--- src/rtl/sort_5_stream_ctrl_if.sv ---
`default_nettype none
// ============================================================================
// Module   : sort_5_stream_ctrl_if
// Brief    : Input and output valid/ready streams of the 5-word sort controller.
// Revision : 1.0 - initial release
// ============================================================================
interface sort_5_stream_ctrl_if #(
    parameter int DW = 32
);
    logic          in_valid;
    logic          in_ready;
    logic [DW-1:0] in_data;
    logic          in_last;
    logic          out_valid;
    logic          out_ready;
    logic [DW-1:0] out_data;
    logic          out_last;

    // Producer/consumer side.
    modport master (
        output in_valid, in_data, in_last, out_ready,
        input  in_ready, out_valid, out_data, out_last
    );

    // Controller side.
    modport slave (
        input  in_valid, in_data, in_last, out_ready,
        output in_ready, out_valid, out_data, out_last
    );
endinterface
`default_nettype wire

--- src/rtl/sort_5_stream_ctrl.sv ---
`default_nettype none
// ============================================================================
// Module   : sort_5_stream_ctrl
// Brief    : Gathers up to five words, sorts them in one cycle through an
//            embedded 9-comparator network, then replays them on a stream.
//            Define SORT_CTRL_DESC_EN to replay in descending order.
// Revision : 1.0 - initial release
// ============================================================================
module sort_5_stream_ctrl #(
    parameter logic [31:0] PAD_VALUE = 32'hFFFF_FFFF
) (
    input  logic                clk,
    input  logic                rst,
    sort_5_stream_ctrl_if.slave bus,
    output logic                busy,
    output logic [15:0]         batch_count
);

    localparam int c_N = 5;
    localparam int c_NET_A [9] = '{0, 3, 2, 2, 0, 0, 1, 1, 1};
    localparam int c_NET_B [9] = '{1, 4, 4, 3, 3, 2, 4, 3, 2};

    typedef enum logic [1:0] {
        ST_FILL  = 2'd0,
        ST_SORT  = 2'd1,
        ST_DRAIN = 2'd2
    } state_t;

    state_t      r_state;
    state_t      w_state_nxt;
    logic [31:0] r_slot   [c_N];
    logic [31:0] r_result [c_N];
    logic [2:0]  r_cnt;
    logic [2:0]  r_idx;
    logic [15:0] r_batch_count;
    logic [31:0] w_net    [c_N];
    logic [31:0] w_tmp;
    logic        w_in_hs;
    logic        w_out_hs;
    logic        w_last;
    logic [2:0]  w_idx_start;
    logic [2:0]  w_idx_next;

    assign w_in_hs  = (r_state == ST_FILL) && bus.in_valid;
    assign w_out_hs = (r_state == ST_DRAIN) && bus.out_ready;

`ifdef SORT_CTRL_DESC_EN
    assign w_idx_start = r_cnt - 3'd1;
    assign w_idx_next  = r_idx - 3'd1;
    assign w_last      = (r_idx == 3'd0);
`else
    assign w_idx_start = 3'd0;
    assign w_idx_next  = r_idx + 3'd1;
    assign w_last      = (r_idx == r_cnt - 3'd1);
`endif

    // Unfilled slots take PAD_VALUE so they settle at the top and are never replayed.
    always_comb begin
        w_tmp = '0;
        for (int i = 0; i < c_N; i++) begin
            w_net[i] = (i < int'(r_cnt)) ? r_slot[i] : PAD_VALUE;
        end
        for (int s = 0; s < 9; s++) begin
            if (w_net[c_NET_A[s]] > w_net[c_NET_B[s]]) begin
                w_tmp             = w_net[c_NET_A[s]];
                w_net[c_NET_A[s]] = w_net[c_NET_B[s]];
                w_net[c_NET_B[s]] = w_tmp;
            end
        end
    end

    always_ff @(posedge clk) begin
        if (rst) begin
            r_state <= ST_FILL;
        end else begin
            r_state <= w_state_nxt;
        end
    end

    always_comb begin
        w_state_nxt = r_state;
        case (r_state)
            ST_FILL: begin
                if (w_in_hs && ((r_cnt == 3'd4) || bus.in_last)) begin
                    w_state_nxt = ST_SORT;
                end
            end
            ST_SORT:  w_state_nxt = ST_DRAIN;
            ST_DRAIN: begin
                if (w_out_hs && w_last) begin
                    w_state_nxt = ST_FILL;
                end
            end
            default:  w_state_nxt = ST_FILL;
        endcase
    end

    always_ff @(posedge clk) begin
        if (rst) begin
            r_cnt         <= 3'd0;
            r_idx         <= 3'd0;
            r_batch_count <= 16'd0;
            for (int i = 0; i < c_N; i++) begin
                r_slot[i]   <= 32'd0;
                r_result[i] <= 32'd0;
            end
        end else begin
            case (r_state)
                ST_FILL: begin
                    if (w_in_hs) begin
                        r_slot[r_cnt] <= bus.in_data;
                        r_cnt         <= r_cnt + 3'd1;
                    end
                end
                ST_SORT: begin
                    for (int i = 0; i < c_N; i++) begin
                        r_result[i] <= w_net[i];
                    end
                    r_idx <= w_idx_start;
                end
                ST_DRAIN: begin
                    if (w_out_hs) begin
                        if (w_last) begin
                            r_cnt         <= 3'd0;
                            r_batch_count <= r_batch_count + 16'd1;
                        end else begin
                            r_idx <= w_idx_next;
                        end
                    end
                end
                default: ;
            endcase
        end
    end

    // Handshake flags decode the registered state only; no path from in_valid/out_ready.
    assign bus.in_ready  = (r_state == ST_FILL);
    assign bus.out_valid = (r_state == ST_DRAIN);
    assign bus.out_data  = (r_state == ST_DRAIN) ? r_result[r_idx] : 32'd0;
    assign bus.out_last  = (r_state == ST_DRAIN) && w_last;
    assign busy          = (r_state != ST_FILL);
    assign batch_count   = r_batch_count;

endmodule
`default_nettype wire
--- src/flat_wrapper.sv ---
// flat-port wrapper written by rule: the top's interface ports become plain ports
module sort_5_stream_ctrl_flat 
#(
    parameter logic [31:0] PAD_VALUE = 32'hFFFF_FFFF
)
  (clk, rst, busy, batch_count, bus_in_valid, bus_in_data, bus_in_last, bus_out_ready, bus_in_ready, bus_out_valid, bus_out_data, bus_out_last);
  sort_5_stream_ctrl_if bus_i ();
  input  logic clk;
  input  logic rst;
  output logic busy;
  output logic [15:0] batch_count;
  input wire logic [$bits(bus_i.in_valid)-1:0] bus_in_valid;
  input wire logic [$bits(bus_i.in_data)-1:0] bus_in_data;
  input wire logic [$bits(bus_i.in_last)-1:0] bus_in_last;
  input wire logic [$bits(bus_i.out_ready)-1:0] bus_out_ready;
  output wire logic [$bits(bus_i.in_ready)-1:0] bus_in_ready;
  output wire logic [$bits(bus_i.out_valid)-1:0] bus_out_valid;
  output wire logic [$bits(bus_i.out_data)-1:0] bus_out_data;
  output wire logic [$bits(bus_i.out_last)-1:0] bus_out_last;
  assign bus_i.in_valid = bus_in_valid;
  assign bus_i.in_data = bus_in_data;
  assign bus_i.in_last = bus_in_last;
  assign bus_i.out_ready = bus_out_ready;
  assign bus_in_ready = bus_i.in_ready;
  assign bus_out_valid = bus_i.out_valid;
  assign bus_out_data = bus_i.out_data;
  assign bus_out_last = bus_i.out_last;
  sort_5_stream_ctrl #(.PAD_VALUE(PAD_VALUE)) u_core (.clk(clk), .rst(rst), .bus(bus_i), .busy(busy), .batch_count(batch_count));
endmodule
--- config.mk ---
export PLATFORM = ihp-sg13g2
export DESIGN_NAME = sort_5_stream_ctrl_flat
export DESIGN_NICKNAME = d
export VERILOG_FILES = /design/src/rtl/sort_5_stream_ctrl_if.sv /design/src/rtl/sort_5_stream_ctrl.sv /design/src/flat_wrapper.sv
export SDC_FILE = /design/constraint.sdc
export NUM_CORES = 2
export LEC_CHECK = 0
export ABC_CLOCK_PERIOD_IN_PS = 7000
export BUFFER_PORTS_ARGS = -buffer_cell sg13g2_buf_4
export CORE_UTILIZATION = 60
export CTS_BUF_LIST = sg13g2_buf_2
export DETAILED_ROUTE_END_ITERATION = 6
export MAX_ROUTING_LAYER = Metal4
export PLACE_DENSITY_LB_ADDON = 0.15
export SLEW_MARGIN = 20
export SYNTH_ARGS = -nofsm -noshare
export SYNTH_HDL_FRONTEND = slang
export SYNTH_SLANG_ARGS = --single-unit
--- constraint.sdc ---
create_clock -name clk -period 7 [get_ports clk]
set_clock_uncertainty 0.05 [all_clocks]
set_input_delay 2.1 -clock clk [delete_from_list [all_inputs] [get_ports clk]]
set_output_delay 2.1 -clock clk [all_outputs]
set_load 0.005 [all_outputs]
==> impl_metrics.py <==
metrics = {
    "clock_tree": {
        "htree_levels": 4,
        "cts_root_buffer": "buf_2",
        "numCtsBuffers": 99,
        "cts_tree": "done",
        "cts_buffer_depth": 3,
        "insertion_delay_ps": 690,
        "path_clk_slew_ps": 80,
        "hold_buffers": 0,
        "cts_sinks": 347,
    },
    "setup_path": {
        "path_depth": 60,
        "reg2reg_depth": 60,
        "crit_top_cell": "buf_1",
        "slowest_stage": "nor4_2",
        "path_class": "flip-flop to flip-flop",
        "crit_arrival_ps": 8950,
        "crit_start": "u_core.r_cnt[0]",
        "cp_slowest_stage_delay_ps": 240,
        "timing.rr.end": "u_core.r_result[1][27]",
        "crit_path_end_kind": "flip-flop",
        "worstPathRequired_ps": 7500,
        "critPathCapture": "u_core.r_result[1][27]",
        "reg2reg_slack_ps": -1450,
        "cp_top_family": "simple AND/OR/NAND/NOR gates",
        "crit_buf_inv": 18,
        "critPathLaunchType": "flip-flop",
        "critPathMaxFanout": 7,
        "timing.rr.start": "u_core.r_cnt[0]",
    },
    "sta": {
        "rsz0062_at_grt": "true",
        "tightest_slew_ps": 1251,
        "slew_headroom_pct": 50.10,
        "drv_fanout": 1,
        "fin_crit_sh_pct": 120.7,
        "slew_violations": 0,
        "layout_setup_ws_ps": -1448,
        "setup_violations": 103,
        "min_period_ps": 8448,
        "timing.hold.ws_ps": 242.6,
        "fmax_mhz": 118.4,
        "final_hold_viol_count": 0,
    },
    "floorplan": {
        "rows": 86,
        "nWellTaps": 0,
        "die_h_um": 363.6,
        "io_pins": 89,
        "die_area_mm2": 0.1322,
        "start_util_pct": 60.69,
        "die_w_um": 363.6,
        "core_area_mm2": 0.1067,
    },
    "synthesis": {
        "synth_most_common_cell": "o21ai_1",
        "synth_compound_area_share_pct": 24.25,
        "synth_warnings": 4,
        "yosysTopAreaCellShare_pct": 26.25,
        "seq_area_frac_synth_pct": 26.25,
        "synth_common_cells": "o21ai_1 (612), buf_1 (560), nand2_1 (534)",
        "yosys-mux-area-fraction_pct": 7.241,
        "synth.distinct_cells": 43,
        "ys_ff_latch": 347,
        "synth_area_leader_cell": "dfrbpq_1",
        "synth_xor_area_share_pct": 3.563,
        "synthSimpleGateAreaFrac_pct": 25.70,
        "ys.flop_type": "dfrbpq_1",
        "synth_comb_area_leader": "simple AND/OR/NAND/NOR gates",
        "synthCells": 5272,
        "synth_area_leaders": "dfrbpq_1 (26%), o21ai_1 (8.6%), buf_1 (6.3%), nand2_1 (6.0%), nor2_1 (5.6%)",
        "syn_avg_cell_area_um2": 12.29,
        "synth_area_mm2": 0.06478,
    },
    "drt": {
        "first_pass_iters": 5,
        "antenna_left": 0,
        "via_per_inst": 6.400,
        "drt_iter0_markers": 4554,
        "wl_per_cell_um": 28.06,
        "drt_wl_total_um": 201000,
        "vias": 45859,
        "drc_errors": 0,
    },
    "placement": {
        "place_inst": 6862,
        "gp_congestion": 0.7780,
        "place.detailed.hpwl_um": 165500,
        "port_buffers": 88,
        "dpl_cell_area_mm2": 0.07742,
    },
    "final_layout": {
        "fillers": 5127,
        "nNetsFinal": 7146,
        "area_growth_pct": 26.22,
        "layout-drive-gt1-share_pct": 9.535,
        "fin_util_pct": 76.61,
        "fin_area_mm2": 0.08177,
        "final_cells": 7166,
    },
    "global_route": {
        "grt_antenna_before_repair": 1,
        "grt_start_max_net_pins": 17,
        "grt-ovfl-total": 0,
        "grt_pass1_wl_um": 293200,
        "grtUsageTotal_pct": 25.91,
        "grt_pass1_vias": 42107,
    },
    "outcome": {
        "violations": "fanout limit, setup timing",
        "status": "finished, violations left",
    },
    "job": {
        "cap_violations": 0,
    },
    "power_and_ir_drop": {
        "ir_drop_v": 0.01654,
        "leakage_nw": 2028,
        "powerDensity_mw_per_mm2": 239.9,
    },
    "hold_path": {
        "min_path_type": "flip-flop to flip-flop",
    },
}
==> through the flow <==
stage	TNS (ps)	setup WS [ps]	total power, mW
2_1_floorplan	-19360	-314.5	11.26
3_3_place_gp	-60860	-982.8	14.54
3_5_place_dp	-79970	-1239	14.81
4_1_cts	-54130	-908.1	16.63
5_1_grt	-132930	-1841	20.56
6_report	-90870	-1448	19.62
==> logic make-up after synthesis <==
group                  after synthesis
AND/OR/NAND/NOR                   1958
AO/OA/AOI/OAI                     1541
buffers and inverters             1043
flip-flops                         347
multiplexers                       223
XOR/XNOR                           159
other                                1
==> report_power, final <==
part / switching [mW] / internal (mW)
clock: 0.554 / 0.339
combinational: 7.35 / 8.34
sequential: 0.0834 / 2.95
total: 7.99 / 11.6
==> per-layer routing <==
layer,up-vias,wire [µm],global-route usage [%]
Metal5,-,0,-
Metal4,0,25490,2.209
Metal3,3287,89820,30.71
Metal2,20942,85740,43.60
Metal1,21630,-,-
==> cell type report <==
| cell class | count | area, µm² | area share, % |
|---|---|---|---|
| Inverter | 272 | 1484 | 1.815 |
| Clock buffer | 113 | 1025 | 1.254 |
| Clock inverter | 42 | 266.7 | 0.3262 |
| Tie cell | 347 | 2518 | 3.080 |
| Timing Repair Buffer | 2161 | 19770 | 24.18 |
| Sequential cell | 347 | 17010 | 20.80 |
| Antenna cell | 3 | 16.33 | 0.01997 |
| Multi-Input combinational cell | 3881 | 39680 | 48.53 |
==> registers in the layout, summed over array words and instances, names as in the netlist, named ones only <==
signal	flops
u_core.r_cnt	3
u_core.r_result	160
u_core.r_idx	3
u_core.batch_count	16
u_core.r_slot	160
u_core.r_state	2
==> worst min-delay path by stage <==
stage                                       from                endpoint  slack [ps]  cells past startpoint
after floorplan            u_core.r_result[0][5]   u_core.r_result[0][5]         210                      2
after global placement    u_core.r_result[0][21]  u_core.r_result[0][21]         220                      2
after detailed placement  u_core.r_result[0][31]  u_core.r_result[0][31]         230                      2
after CTS                 u_core.r_result[0][31]  u_core.r_result[0][31]         240                      2
after global routing      u_core.r_result[0][31]  u_core.r_result[0][31]         260                      2
final                     u_core.r_result[0][15]  u_core.r_result[0][15]         240                      2
==> cells in the final DEF, fill, tap and decap left out, drive strengths merged, types with 121 or more instances in the layout <==
cell type | synthesis | routed
buf | 771 | 2274
o21ai | 612 | 612
nand2 | 536 | 536
nor2 | 502 | 502
a21oi | 378 | 378
tiehi | 1 | 347
dfrbpq | 347 | 347
inv | 272 | 314
a22oi | 261 | 261
nor3 | 215 | 215
nand2b | 207 | 207
mux2 | 191 | 191
a21o | 185 | 185
xnor2 | 121 | 121
==> repair_timing <==
action	in CTS	in global routing
endpoints found under the setup margin	102	124
gates resized for setup	90	179
setup buffers	102	62
pin swaps	105	148
==> worst reg2reg max path, delay by kind of cell (launching register included) <==
family | cells | stage delay, ps
buffers and inverters | 18 | 1910
AO/OA/AOI/OAI | 19 | 2890
multiplexers | 1 | 200
flip-flops | 1 | 210
XOR/XNOR | 1 | 120
AND/OR/NAND/NOR | 21 | 2970
Power figures use the tool's default switching activity.
